### src/rtl/pipe_skid_stage.sv
// Two-entry skid buffer pipeline stage with registered valid/ready, flush and a
// saturating back-pressure counter.
module pipe_skid_stage #(
    parameter int unsigned DATA_W = 32,
    parameter int unsigned CNT_W  = 8
) (
    input  logic              clk,
    input  logic              Reset,
    input  logic              flush,
    input  logic              in_valid,
    output logic              in_ready,
    input  logic [DATA_W-1:0] in_data,
    output logic              out_valid,
    input  logic              out_ready,
    output logic [DATA_W-1:0] out_data,
    output logic [1:0]        occupancy,
    output logic [CNT_W-1:0]  stall_cnt
);

    localparam logic [CNT_W-1:0] CNT_MAX = '1;

    typedef enum logic [1:0] {
        EMPTY = 2'd0,
        ONE   = 2'd1,
        TWO   = 2'd2
    } state_e;

    state_e            state;
    state_e            state_d;
    logic [DATA_W-1:0] main_q;
    logic [DATA_W-1:0] main_d;
    logic [DATA_W-1:0] skid_q;
    logic [DATA_W-1:0] skid_d;
    logic              in_ready_d;
    logic              out_valid_d;
    logic [1:0]        occupancy_d;
    logic [CNT_W-1:0]  stall_cnt_d;
    logic              accept;
    logic              emit;

    // Handshakes are built only from registered outputs, so in_ready never
    // depends combinationally on in_valid or out_ready.
    assign accept   = in_valid & in_ready;
    assign emit     = out_valid & out_ready;
    assign out_data = main_q;

    // State and output registers; Reset overrides flush and all handshakes.
    always_ff @(posedge clk) begin
        if (Reset) begin
            state     <= EMPTY;
            main_q    <= '0;
            skid_q    <= '0;
            in_ready  <= 1'b1;
            out_valid <= 1'b0;
            occupancy <= 2'd0;
            stall_cnt <= '0;
        end else begin
            state     <= state_d;
            main_q    <= main_d;
            skid_q    <= skid_d;
            in_ready  <= in_ready_d;
            out_valid <= out_valid_d;
            occupancy <= occupancy_d;
            stall_cnt <= stall_cnt_d;
        end
    end

    // Next state and datapath; an input offered during flush is dropped.
    always_comb begin
        state_d = state;
        main_d  = main_q;
        skid_d  = skid_q;
        if (flush) begin
            state_d = EMPTY;
            main_d  = '0;
            skid_d  = '0;
        end else begin
            unique case (state)
                EMPTY: begin
                    if (accept) begin
                        main_d  = in_data;
                        state_d = ONE;
                    end
                end
                ONE: begin
                    if (accept && emit) begin
                        main_d = in_data;
                    end else if (accept) begin
                        skid_d  = in_data;
                        state_d = TWO;
                    end else if (emit) begin
                        main_d  = '0;
                        state_d = EMPTY;
                    end
                end
                TWO: begin
                    if (emit) begin
                        main_d  = skid_q;
                        skid_d  = '0;
                        state_d = ONE;
                    end
                end
                default: begin
                    state_d = EMPTY;
                    main_d  = '0;
                    skid_d  = '0;
                end
            endcase
        end
    end

    // Next values of the registered outputs, decoded from the next state.
    always_comb begin
        in_ready_d  = (state_d != TWO);
        out_valid_d = (state_d != EMPTY);
        occupancy_d = 2'(state_d);
        stall_cnt_d = stall_cnt;
        if (out_valid && !out_ready && (stall_cnt != CNT_MAX)) begin
            stall_cnt_d = stall_cnt + CNT_W'(1);
        end
    end

endmodule

### config.mk
export PLATFORM = asap7
export DESIGN_NAME = pipe_skid_stage
export DESIGN_NICKNAME = d
export VERILOG_FILES = /design/src/rtl/pipe_skid_stage.sv
export SDC_FILE = /design/constraint.sdc
export NUM_CORES = 1
export LEC_CHECK = 0
export ABC_CLOCK_PERIOD_IN_PS = 260
export BUFFER_PORTS_ARGS = -buffer_cell BUFx2_ASAP7_75t_R
export CAP_MARGIN = 20
export CORE_AREA = 0.8 0.8 13.5 13.7
export CORNER = BC
export DETAILED_ROUTE_END_ITERATION = 8
export DIE_AREA = 0 0 14.3 14.5
export MAX_ROUTING_LAYER = M5
export PLACE_DENSITY = 0.62
export SLEW_MARGIN = 5
export SYNTH_ARGS = -nofsm -noshare
export SYNTH_HDL_FRONTEND = slang
export SYNTH_SLANG_ARGS = --single-unit
### constraint.sdc
# times in ps, capacitances in fF
create_clock -name clk -period 260 [get_ports clk]
set_input_delay 26 -clock clk [delete_from_list [all_inputs] [get_ports clk]]
set_output_delay 26 -clock clk [all_outputs]
set_load 1 [all_outputs]
== After elaboration in Yosys (flattened, before gate mapping) ==
Index checks and enable logic that the tools add are counted.

* $add $sub $neg: 1
* Bitwise operators: 3
* Muxes and demuxes: 15
* Equality and inequality tests: 10
* Reduce and logical (&&, ||, !) cells: 9

{| class="wikitable"
|+ Operators with widths
! operator !! number
|-
| two-way mux 32 bit || 6
|-
| one-hot mux 32 bit (3 select lines) || 2
|-
| two-way mux 2 bit || 6
|-
| != test 2 bit (second input constant) || 5
|-
| adder 8 x 1 -> 8 bit (second input constant) || 1
|-
| != test 8 bit (second input constant) || 1
|-
| AND reduction 4 bit || 2
|-
| != test 3 bit (second input constant) || 2
|-
| one-hot mux 2 bit (3 select lines) || 1
|-
| logical AND 1 bit || 3
|-
| bitwise AND 1 bit || 2
|-
| equality test 2 x 1 -> 1 bit (second input constant) || 1
|-
| equality test 2 bit (second input constant) || 1
|-
| logical NOT 2 bit || 1
|-
| nonzero test 2 bit || 1
|-
| OR reduction 2 bit || 1
|-
| logical NOT 1 bit || 1
|-
| inverter 1 bit || 1
|}

* Output and inout port bits: 44
* Logic and storage cells: 44
* Bits of input ports: 37
* Register bits: 76

== Longest topological paths before layout ==
Gate-level depths: netlist of the first run.

* Depth in word-level cells: 7
* Mapped depth: 7
* Gate-level depth less buffers: 4

== Least setup slack after synthesis of the first run ==
OpenSTA, ideal clock, no wires.

* Path type: flip-flop to flip-flop
* Start point: register state[0]
* End point: register skid_q[23]
* Period minus slack after synthesis: 175.2 ps
* Library setup time: 15.2 ps
* Path buffers: 3
* Stages on the path, launching flop included: 7
* Data required time: 244.8 ps
* Arrival time: 160.0 ps
* Setup slack: 84.8 ps
* Cell sequence: DFFHQNx1 INVx1 BUFx2 BUFx2 BUFx2 AND5x1 AO21x1

* Cells in the longest elaborated chain, start to end: 3
* Elaborated cells on any way between the ends: 9
* Classes of those cells: 5 x eq/ne; 1 x mux; 1 x bitwise; 2 x reduce/logical

{| class="wikitable"
|+ RTL lines
! what !! line !! RTL
|-
| start: declaration || 28 || <nowiki>state_e state;</nowiki>
|-
| start signal: assignment || 58 || <nowiki>state <= state_d;</nowiki>
|-
| equality test 2 x 1 -> 1 bit, or another cell as far along || 78 || <nowiki>unique case (state)</nowiki>
|-
| != test 2 bit (no source line) / inverter 1 bit (equally long branches) || -- ||
|-
| AND reduction 4 bit (no source line) || -- ||
|-
| end signal: assignment || 60 || <nowiki>skid_q <= skid_d;</nowiki>
|-
| end: declaration || 32 || <nowiki>logic [DATA_W-1:0] skid_q;</nowiki>
|}

Parallel ways exist; a longest one is shown, timed or not.
A chain may end at the register's enable or synchronous reset.

== Worst setup path after layout of the first run ==
* Start point: register state[1]
* End point: register main_q[22], in the netlist out_data[22]

* Cells in the longest elaborated chain, start to end: 3
* Elaborated cells on any way between the ends: 9
* Classes of those cells: 6 x eq/ne; 1 x mux; 2 x reduce/logical

{| class="wikitable"
|+ RTL lines
! what !! line !! RTL
|-
| equality test 2 x 1 -> 1 bit, or another cell as far along || 78 ||
|-
| != test 3 bit (no source line) / != test 2 bit (equally long branches) || -- ||
|-
| AND reduction 4 bit (no source line) || -- ||
|-
| end signal: assignment || 59 || <nowiki>main_q <= main_d;</nowiki>
|-
| end: declaration || 30 || <nowiki>logic [DATA_W-1:0] main_q;</nowiki>
|}

Parallel ways exist; a longest one is shown, timed or not.

==> run metrics, run 1 <==
Post-Synthesis Cells=495; ANT cells=0; ys async rst share=0%; flop2flop setup slack=about 40 ps; CP delay by family, top=flip-flops; share of power burned in registers=just under 50%; Pwr per Cell Area=roughly 14000 nW/um2; Final Hold Fails=0; logic gate share of total power=17.5%; placement-stage cell area=68.1 um2; hold crit path type=in2reg; CTS sink count=76; clock transition time at the flip-flop clock pins of the worst setup and hold paths=between 15 and 20 ps; RSZ-0062 raised after global routing=false; setup_tns=0 ps; Sw Ratio=26.8%; First-pass DRT Iterations=4; crit path time final=between 200 and 250 ps; largest net degree at the start of global routing=81; Post-CTS Setup Bufs=0; GRT Total Usage=a little over a tenth; WL/cell=2.11 um; Worst slew margin=66.0%; Clock Skew=2.32 ps; top-count cell post-synth=DFFHQNx1; Leak=0.0394 uW; die height=14.5 um; worst path arrival time=253 ps; vias in the first global route=4516; routed via count=just under 5000; R2R Path End=out_data[22]; Max Fclk=between 4000 and 5000 MHz; I/O Buffers=80; max_cap viols=0; Slowest-stage cell, CP=DFFHQNx2; DRC=0; CTS root buf=BUFx4; Power Internal=699 uW; number of routed nets with antenna violations=0; Nets=between 500 and 600; syn_area_per_cell=0.127 um2; Slew @ Worst Pin=109 ps; Max IR drop VDD=3300 uV; Crit. Startpoint=state[1]; cts bufs inserted=9; register bit total from synthesis=76; first-pass GRT wire length=2.17 mm; WL final=~1.4 mm; I/O pin cnt=between 80 and 90; crit path max fanout=24; CP bufs+invs=2; Yosys cell types=29; kind of critical path=reg2reg; Synth area leader=DFFHQNx1; die area=between 200 and 250 um2; final worst path period share=between 80% and 90%; reg2reg start=state[1]; post-route insts no fill=642; Yosys Warn Count=1; Setup crit end=out_data[22]; Max Slew Vio Count=0; Worst EP required=slightly below 300 ps; global placer's final weighted congestion=roughly 0.55; Yosys top cell area share=35.3%; initial cell density of the core=38.9%; hpwl dp=843 um; Cell Rows=47; placed cells=between 600 and 700; Worst path depth=5; CP peak stage delay=71 ps; number of filler cells placed in the layout=809; CP Launch Type=flip-flop; final core occ=a little over two fifths; synth top area cells=DFFHQNx1 (35%), AO21x1 (9.2%), AOI221x1 (8.5%); latest clock arrival within the worst-skew pair=47 ps; cell chain of the critical path=INVx2, AO211x2, OAI21x1, BUFx6f, AOI221x1; reg2reg path depth=5; Layout area overhead=11.8%; cell area after layout=70.1 um2; clk buf depth=2; Setup crit end kind=flip-flop; synthesized area=62.7 um2; Min Hold Slack=5.52 ps; Die X=14.3 um; switching power=approximately 260 uW; CTS H-tree lvls=3; total global routing overflow=0; Initial DRC Count=around 150; CTS tree=built; status=finished, final reports clean; sequential fraction of the synthesis area=35.3%; Primary FF master, synth=DFFHQNx1; core area=between 150 and 200 um2; Clock Power Share=approximately a third; final-report setup violation count=0; share of layout cells above drive strength 1=between 30% and 40%; Synth top cells by count=DFFHQNx1 (76), AO21x1 (66), BUFx2 (52); via/cell ratio=7.54; post-synthesis net count=532
tightest hold or removal path: cells and delay by family:
family,cells,cell delay [ps]
buffers and inverters,1,11
AOI/OAI and AO/OA,2,21
and+or+nand+nor,1,6
sequential cells by signal, indices dropped and copies added, names as in the netlist:
signal,cells
out_data,32
skid_q,32
stall_cnt,8
state,2
in_ready,1
out_valid,1
cell families (layout without fill, tap and decap cells):
kind of cell    count (synthesis)  count (layout)  synth area share [%]
compound gates                163             163                  31.1
simple gates                  148             148                  22.4
buf+inv                       107             160                  11.0
xor+xnor                        1               1                 0.256
flops                          76              76                  35.3
per-layer routing:
metal	global-route usage [%]	routed length, um	up-vias
M7	-	0	-
M3	14.6	619	269
M2	19.5	583	2627
M5	3.24	53	0
M1	-	-	1896
M6	-	0	0
M4	1.80	97	49
cell type report:
class / instances / area, um2 / area share [%]
clock buffers: 15 / 1.81 / 2.58
inverters: 48 / 2.16 / 3.08
multi-input cells: 312 / 33.7 / 48.0
flip-flops and latches: 76 / 22.2 / 31.6
well taps: 94 / 2.74 / 3.91
repair buffers: 97 / 7.57 / 10.8
metrics by stage:
step	setup slack (ps)	total power (uW)
2_1_floorplan	84.8	616
6_report	41.0	954
5_1_grt	35.6	980
3_5_place_dp	51.8	650
3_3_place_gp	53.7	650
4_1_cts	46.1	959
power groups by stage:
stage	logic (uW)	clock network (uW)	registers, uW
2_1_floorplan	134	0	482
3_3_place_gp	165	0	485
3_5_place_dp	166	0	485
4_1_cts	167	323	469
5_1_grt	175	336	469
6_report	167	319	468
how the worst min path moves through the flow:
stage | slack, ps | start | endpoint | cells past startpoint
finish | 6 | in_data[24] | out_data[24] | 4
detailed placement | 39 | stall_cnt[3] | stall_cnt[3] | 1
floorplan | 38 | stall_cnt[3] | stall_cnt[3] | 1
CTS | 4 | in_data[27] | out_data[27] | 4
global placement | 39 | stall_cnt[3] | stall_cnt[3] | 1
global route | 3 | in_data[1] | skid_q[1] | 3
cells in the final DEF (no fill, tap or decap), types with 2 or more instances in the layout:
| cell type | count |
|---|---|
| NAND2x1 | 30 |
| DFFHQNx1 | 75 |
| AO21x1 | 66 |
| AO221x1 | 6 |
| AND5x1 | 32 |
| BUFx3 | 9 |
| OAI21x1 | 3 |
| BUFx4 | 9 |
| AOI221x1 | 26 |
| OA21x2 | 20 |
| AND2x2 | 2 |
| INVx2 | 4 |
| OR3x1 | 27 |
| AOI21x1 | 2 |
| BUFx4f | 2 |
| BUFx2 | 86 |
| OA211x2 | 29 |
| OR4x1 | 5 |
| NOR2x1 | 45 |
| INVx1 | 44 |
| OAI22x1 | 2 |
| AND3x1 | 3 |
| BUFx6f | 5 |
| AO32x1 | 7 |
| OR5x1 | 2 |
what timing repair did:
action,4_1_cts,5_1_grt
hold buffers,3,0
hold endpoints to repair,3,0
resized for setup,0,0
endpoints found under the setup margin,0,0
Power figures use the tool's default switching activity.
==> inputs of run 2 (changes only) <==
- ABC_AREA: not set -> 1
- ABC_CLOCK_PERIOD_IN_PS: 260 -> 200
- CORE_AREA: 0.8 0.8 13.5 13.7 -> 0.8 0.8 14.2 14.4
- DIE_AREA: 0 0 14.3 14.5 -> 0 0 15 15.2
- PLACE_DENSITY: 0.62 -> 0.64
- clock period: 260 -> 200 ps (I/O delays scaled with it)
==> run 2 against run 1 <==
  * Critical path depth fell by 2
  * Global-route usage up 0.059 points
  * Sequential share of layout area decreased by 5.3 points
  * Via count grew 6.9%
  * Wire length rose by 5.8%
  * Synthesized cell count is 19% higher
  * Clock skew up 0.051 ps
  * Final area increased by 20%
  * Largest power group unchanged
  * Worst hold slack improved by 0.84 ps
  * Area after synthesis rose by 13%
  * Critical endpoint is now occupancy[0]
  * Die area up 10%
  * Non-clock buffer count increased by 47
==> run metrics, run 2 <==
status=finished, final reports clean; crit path time final=191 ps; routed via count=5174 (+6.9%); Worst EP required=180 ps (-114 ps); post-synthesis net count=627 (+18%); max_cap viols=0 (unchanged); sequential fraction of the synthesis area=31.3% (-4.0 points); via/cell ratio=6.40 (-15%); Final Hold Fails=0 (unchanged); ys async rst share=0% (unchanged); synth top area cells=DFFHQNx1 (31%), OAI21x1 (12%), NOR2x1 (11%); Clock Skew=2.38 ps (+0.0511 ps); top-count cell post-synth=NOR2x1; Layout area overhead=19.1%; CTS sink count=76 (unchanged); hold crit path type=in2reg; most frequent cells in the layout=BUFx2 (116), NOR2x1 (88), INVx1 (84), DFFHQNx1 (74), OAI21x1 (73); worst path arrival time=172 ps (-81 ps); core area=180 um2 (+12%); clock transition time at the flip-flop clock pins of the worst setup and hold paths=19 ps (about the same); CP Launch Type=flip-flop; CTS H-tree lvls=3 (unchanged); number of routed nets with antenna violations=0 (unchanged); ANT cells=0 (unchanged); final-report setup violation count=0 (unchanged); commonest non-fill, non-tap cell in the layout=BUFx2; syn_area_per_cell=0.120 um2 (-5.4%); Pwr per Cell Area=16200 nW/um2 (+19%); Die X=15 um (+4.9%); die height=15.2 um (+4.8%); Yosys Warn Count=1 (unchanged); initial cell density of the core=39.3% (+0.35 points); Synth area leader=DFFHQNx1; kind of critical path=reg2out; Worst slew margin=70.3% (+4.2 points); First-pass DRT Iterations=4 (unchanged); DRC=0 (unchanged); latest clock arrival within the worst-skew pair=47 ps (about the same); hpwl dp=1.05 mm (+25%); Initial DRC Count=98 (-33%); clk buf depth=2 (unchanged); Slew @ Worst Pin=95.2 ps (-13.6 ps); Yosys cell types=20 (-31%); Setup crit end kind=primary output; Yosys top cell area share=31.3% (-4.0 points); GRT Total Usage=10.5% (+0.059 points); CTS tree=built; final worst path period share=a little over nine tenths; die area=228 um2 (+10%); I/O Buffers=80 (unchanged); RSZ-0062 raised after global routing=false; placed cells=757 (+21%); Cell Rows=50 (+6.4%); global placer's final weighted congestion=0.599 (+8.8%); WL final=1.43 mm (+5.8%); Max IR drop VDD=4440 uV (+35%); Max Slew Vio Count=0 (unchanged); share of layout cells above drive strength 1=25.0% (-6.2 points); setup_tns=0 ps (unchanged); number of filler cells placed in the layout=934 (+15%); synthesized area=70.7 um2 (+13%); vias in the first global route=5088 (+13%); Post-Synthesis Cells=590 (+19%); first-pass GRT wire length=2.37 mm (+9.2%); register bit total from synthesis=76 (unchanged); Primary FF master, synth=DFFHQNx1; cts bufs inserted=9 (unchanged); largest net degree at the start of global routing=33 (-59%); Leak=0.0515 uW (+31%); crit path max fanout=13 (-46%); WL/cell=1.77 um (-16%); total global routing overflow=0 (unchanged); Max Fclk=5220 MHz; Nets=740 (+27%); I/O pin cnt=81 (unchanged); post-route insts no fill=808 (+26%); CTS root buf=BUFx4; Synth top cells by count=NOR2x1 (88), INVx1 (84), DFFHQNx1 (76)
==> run 2: metrics by stage <==
step / power [uW] / utilization, % / hold slack, ps / cell area (um2) / setup slack [ps]
finish: 1360 / 46.8 / 6.36 / 84.3 / 8.50
CTS: 1370 / 46.8 / 4.39 / 84.3 / 8.00
global route: 1400 / 46.8 / 4.17 / 84.3 / 2.86
floorplan: 807 / - / 32.6 / 70.7 / 16.8
detailed placement: 871 / 44.1 / 36.0 / 79.4 / 4.56
global placement: 869 / 44.1 / 36.4 / 79.4 / 7.68
==> run 2: kinds of logic (layout without fill, tap and decap cells) <==
| logic type | after synthesis | count (layout) | share of synthesized area (%) |
|---|---|---|---|
| DFF | 76 | 76 | 31.3 |
| and+or+nand+nor | 261 | 261 | 38.2 |
| AOI/OAI and AO/OA | 120 | 120 | 20.1 |
| buffers and inverters | 133 | 251 | 10.3 |
==> run 2: path summary, 6_finish.rpt <==
| path | start | end | slack (ps) | cells after the start |
|---|---|---|---|---|
| worst min-delay path | in_data[12] | skid_q[12] | 6 | 5 |
| worst max register to register | out_valid | skid_q[19] | 16 | 7 |
| worst min register to register | stall_cnt[7] | stall_cnt[7] | 40 | 1 |
| worst max-delay path | state[0] | occupancy[0] | 9 | 3 |
==> run 2: what timing repair did <==
action / CTS / global route
hold buffers: 34 / 0
setup buffers: 1 / 0
endpoints found under the hold margin: 54 / 0
resized for setup: 1 / 0
endpoints found under the setup margin: 2 / 0
==> run 2: final cells by class <==
cell class              count  area [um2]  area share, %
multi-input cells         381        41.2           49.0
flip-flops and latches     76        22.2           26.3
repair buffers            144        11.5           13.7
inverters                  91        4.11           4.88
well taps                 100        2.92           3.46
clock buffers              15        2.20           2.61
clock inverters             1      0.0729         0.0865
==> run 2: layer usage <==
layer  track usage (%)  vias up  routed length, um
M1                   -     2108                  -
M2                17.8     2774                573
M3                16.4      219                713
M4                1.76       73                 83
M5                3.25        0                 61
M6                   -        0                  0
M7                   -        -                  0
==> run 2: worst max-delay path: stages, from the launching register on <==
cell and delay [ps]:
DFFHQNx2 60, INVx2 24, BUFx6f 21, BUFx2 16
==> run 2: where the power goes <==
| group | switching [uW] | total [uW] | internal [uW] | leakage (uW) |
|---|---|---|---|---|
| clock | 210 | 500 | 289 | 0.00196 |
| combinational | 162 | 264 | 102 | 0.0370 |
| sequential | 6.28 | 599 | 592 | 0.0125 |
| total | 379 | 1360 | 984 | 0.0515 |
==> inputs of run 3 (changes only) <==
- ABC_AREA: 1 -> not set
- CORE_AREA: 0.8 0.8 14.2 14.4 -> 0.8 0.8 13.5 13.7
- DIE_AREA: 0 0 15 15.2 -> 0 0 14.3 14.5
==> run 3 against run 2 <==
  * Sequential power grew 1%
  * Final area shrank 12%
  * Via count shrank 3.7%
  * Clock power shrank 2%
  * Global-route usage grew 0.13 points
  * Worst hold slack gained 0.84 ps
  * Register-to-register slack lost 9 ps
  * Critical path depth grew 4
  * Setup slack lost 1.5 ps
==> run metrics, run 3 (synthesis results as in run 1) <==
status=finished, final reports clean; GRT Total Usage=10.6% (+0.13 points); largest net degree at the start of global routing=45 (+36%); total global routing overflow=0 (unchanged); clk buf depth=2 (unchanged); First-pass DRT Iterations=4 (unchanged); CTS sink count=76 (unchanged); routed via count=4984 (-3.7%); final worst path period share=96.5% (+0.74 points); Setup crit end=out_data[29]; Max Fclk=5180 MHz (-0.77%); CTS root buf=BUFx4; clock transition time at the flip-flop clock pins of the worst setup and hold paths=18 ps (about the same); I/O pin cnt=81 (unchanged); Initial DRC Count=97 (-1.0%); ANT cells=0 (unchanged); Cell Rows=47 (-6.0%); final core occ=45.9% (-0.91 points); kind of critical path=reg2reg; Setup crit end kind=flip-flop; worst path arrival time=227 ps (+56 ps); Nets=621 (-16%); crit path time final=193 ps (+1.48 ps); cell chain of the critical path=BUFx6f, INVx2, AO211x2, BUFx3, OAI21x1, BUFx6f, AOI221x1; I/O Buffers=80 (unchanged); hpwl dp=890 um (-16%); cts bufs inserted=9 (unchanged); most frequent cells in the layout=BUFx2 (116), DFFHQNx1 (75), AO21x1 (66), NOR2x1 (45), INVx1 (44); CTS H-tree lvls=3 (unchanged); commonest non-fill, non-tap cell in the layout=BUFx2; Pwr per Cell Area=18100 nW/um2 (+12%); Max IR drop VDD=5270 uV (+19%); Crit. Startpoint=state[1]; die area=207 um2 (-9.1%); flop2flop setup slack=7 ps (-9 ps); Max Slew Vio Count=0 (unchanged); RSZ-0062 raised after global routing=false; Worst EP required=234 ps (+54 ps); initial cell density of the core=38.9% (-0.35 points); max_cap viols=0 (unchanged); cell repeated most along the worst path=BUFx6f; global placer's final weighted congestion=0.578 (-3.4%); WL final=1.37 mm (-4.3%); crit path max fanout=23 (+10); WL/cell=2.00 um (+13%); vias in the first global route=4835 (-5.0%); # resized after CTS=0 (-1); die height=14.5 um (-4.6%); Clock Skew=2.95 ps (+0.575 ps); Leak=0.0428 uW (-17%); Final Hold Fails=0 (unchanged); reg2reg path depth=7 (unchanged); reg2reg start=state[1]; Slew @ Worst Pin=77.9 ps (-17.2 ps); number of routed nets with antenna violations=0 (unchanged); via/cell ratio=7.30 (+14%); first-pass GRT wire length=2.23 mm (-6.0%); Die X=14.3 um (-4.7%); Worst slew margin=75.6% (+5.4 points); CP Launch Type=flip-flop; latest clock arrival within the worst-skew pair=48 ps (about the same); share of layout cells above drive strength 1=36.0% (+11 points); CTS tree=built; hold crit path type=in2reg; core area=161 um2 (-11%); Slowest-stage cell, CP=DFFHQNx2; setup_tns=0 ps (unchanged); final-report setup violation count=0 (unchanged); DRC=0 (unchanged); R2R Path End=out_data[29]; CP peak stage delay=49 ps (-11 ps); Layout area overhead=17.9%; Post-CTS Setup Bufs=0 (-1)
## run 3: changes by cell type in the layout (fill, tap and decap cells not counted), moves of 18 or more
| cell | change |
|---|---|
| OAI21x1 | -70 |
| AND5x1 | +32 |
| AOI21x1 | -34 |
| OA21x2 | +18 |
| AO21x1 | +64 |
| NAND2x1 | -24 |
| AND3x1 | -54 |
| AOI221x1 | +26 |
| NOR3x1 | -24 |
| NAND3x1 | -32 |
| OR3x1 | +27 |
| INVx1 | -40 |
| NOR2x1 | -43 |
| OA211x2 | +29 |
## run 3: worst min path at each step
stage,startpoint,end,cells after the start
2_1_floorplan,Reset,stall_cnt[5],2
3_3_place_gp,Reset,stall_cnt[5],2
3_5_place_dp,Reset,stall_cnt[5],2
4_1_cts,in_data[9],skid_q[9],3
5_1_grt,Reset,stall_cnt[5],4
6_report,Reset,stall_cnt[5],4
## run 3: power breakdown
part / total (uW) / leakage, uW / internal [uW] / switching (uW)
Combinational: 237 / 0.0284 / 111 / 126
Clock: 490 / 0.00191 / 279 / 211
Sequential: 607 / 0.0125 / 595 / 12.8
Total: 1330 / 0.0428 / 985 / 349
## run 3: worst max-delay path: cells and delay by family (launching register included)
family                 cells  cell delay, ps
AO/OA/AOI/OAI              3              49
buffers and inverters      4              74
flip-flops                 1              49
## run 3: repair_timing
action	CTS	global route
endpoints found under the hold margin	60	1
setup endpoints to repair	0	0
hold buffers	33	1
## run 3: area by class of cell
type	count	area, um2
Clock buffer	15	2.17
Inverter	48	2.16
Multi-Input combinational cell	312	33.7
Sequential cell	76	22.2
Clock inverter	1	0.0729
Fill cell	829	87.1
Timing Repair Buffer	137	10.9
Tap cell	94	2.74
## run 3: stage by stage
stage / hold WS, ps / setup WS (ps) / std cells / instance area [um2] / power (uW)
floorplan: 32.3 / 24.8 / 495 / 62.7 / 801
global placement: 34.4 / 19.8 / 633 / 69.2 / 849
detailed placement: 34.5 / 16.2 / 633 / 69.2 / 851
CTS: 0.206 / 9.99 / 682 / 73.8 / 1340
global route: 4.60 / 2.92 / 683 / 73.9 / 1370
finish: 7.20 / 7.02 / 683 / 73.9 / 1330
## run 3: routing by layer
| metal | up-vias | part of all wire (%) | routed length [um] | global-route usage (%) |
|---|---|---|---|---|
| M1 | 1977 | - | - | - |
| M2 | 2709 | 39 | 540 | 17.8 |
| M3 | 244 | 50 | 679 | 16.6 |
| M4 | 54 | 7.4 | 101 | 2.29 |
| M5 | 0 | 3.4 | 47 | 2.94 |
| M6 | 0 | 0 | 0 | - |
| M7 | - | 0 | 0 | - |
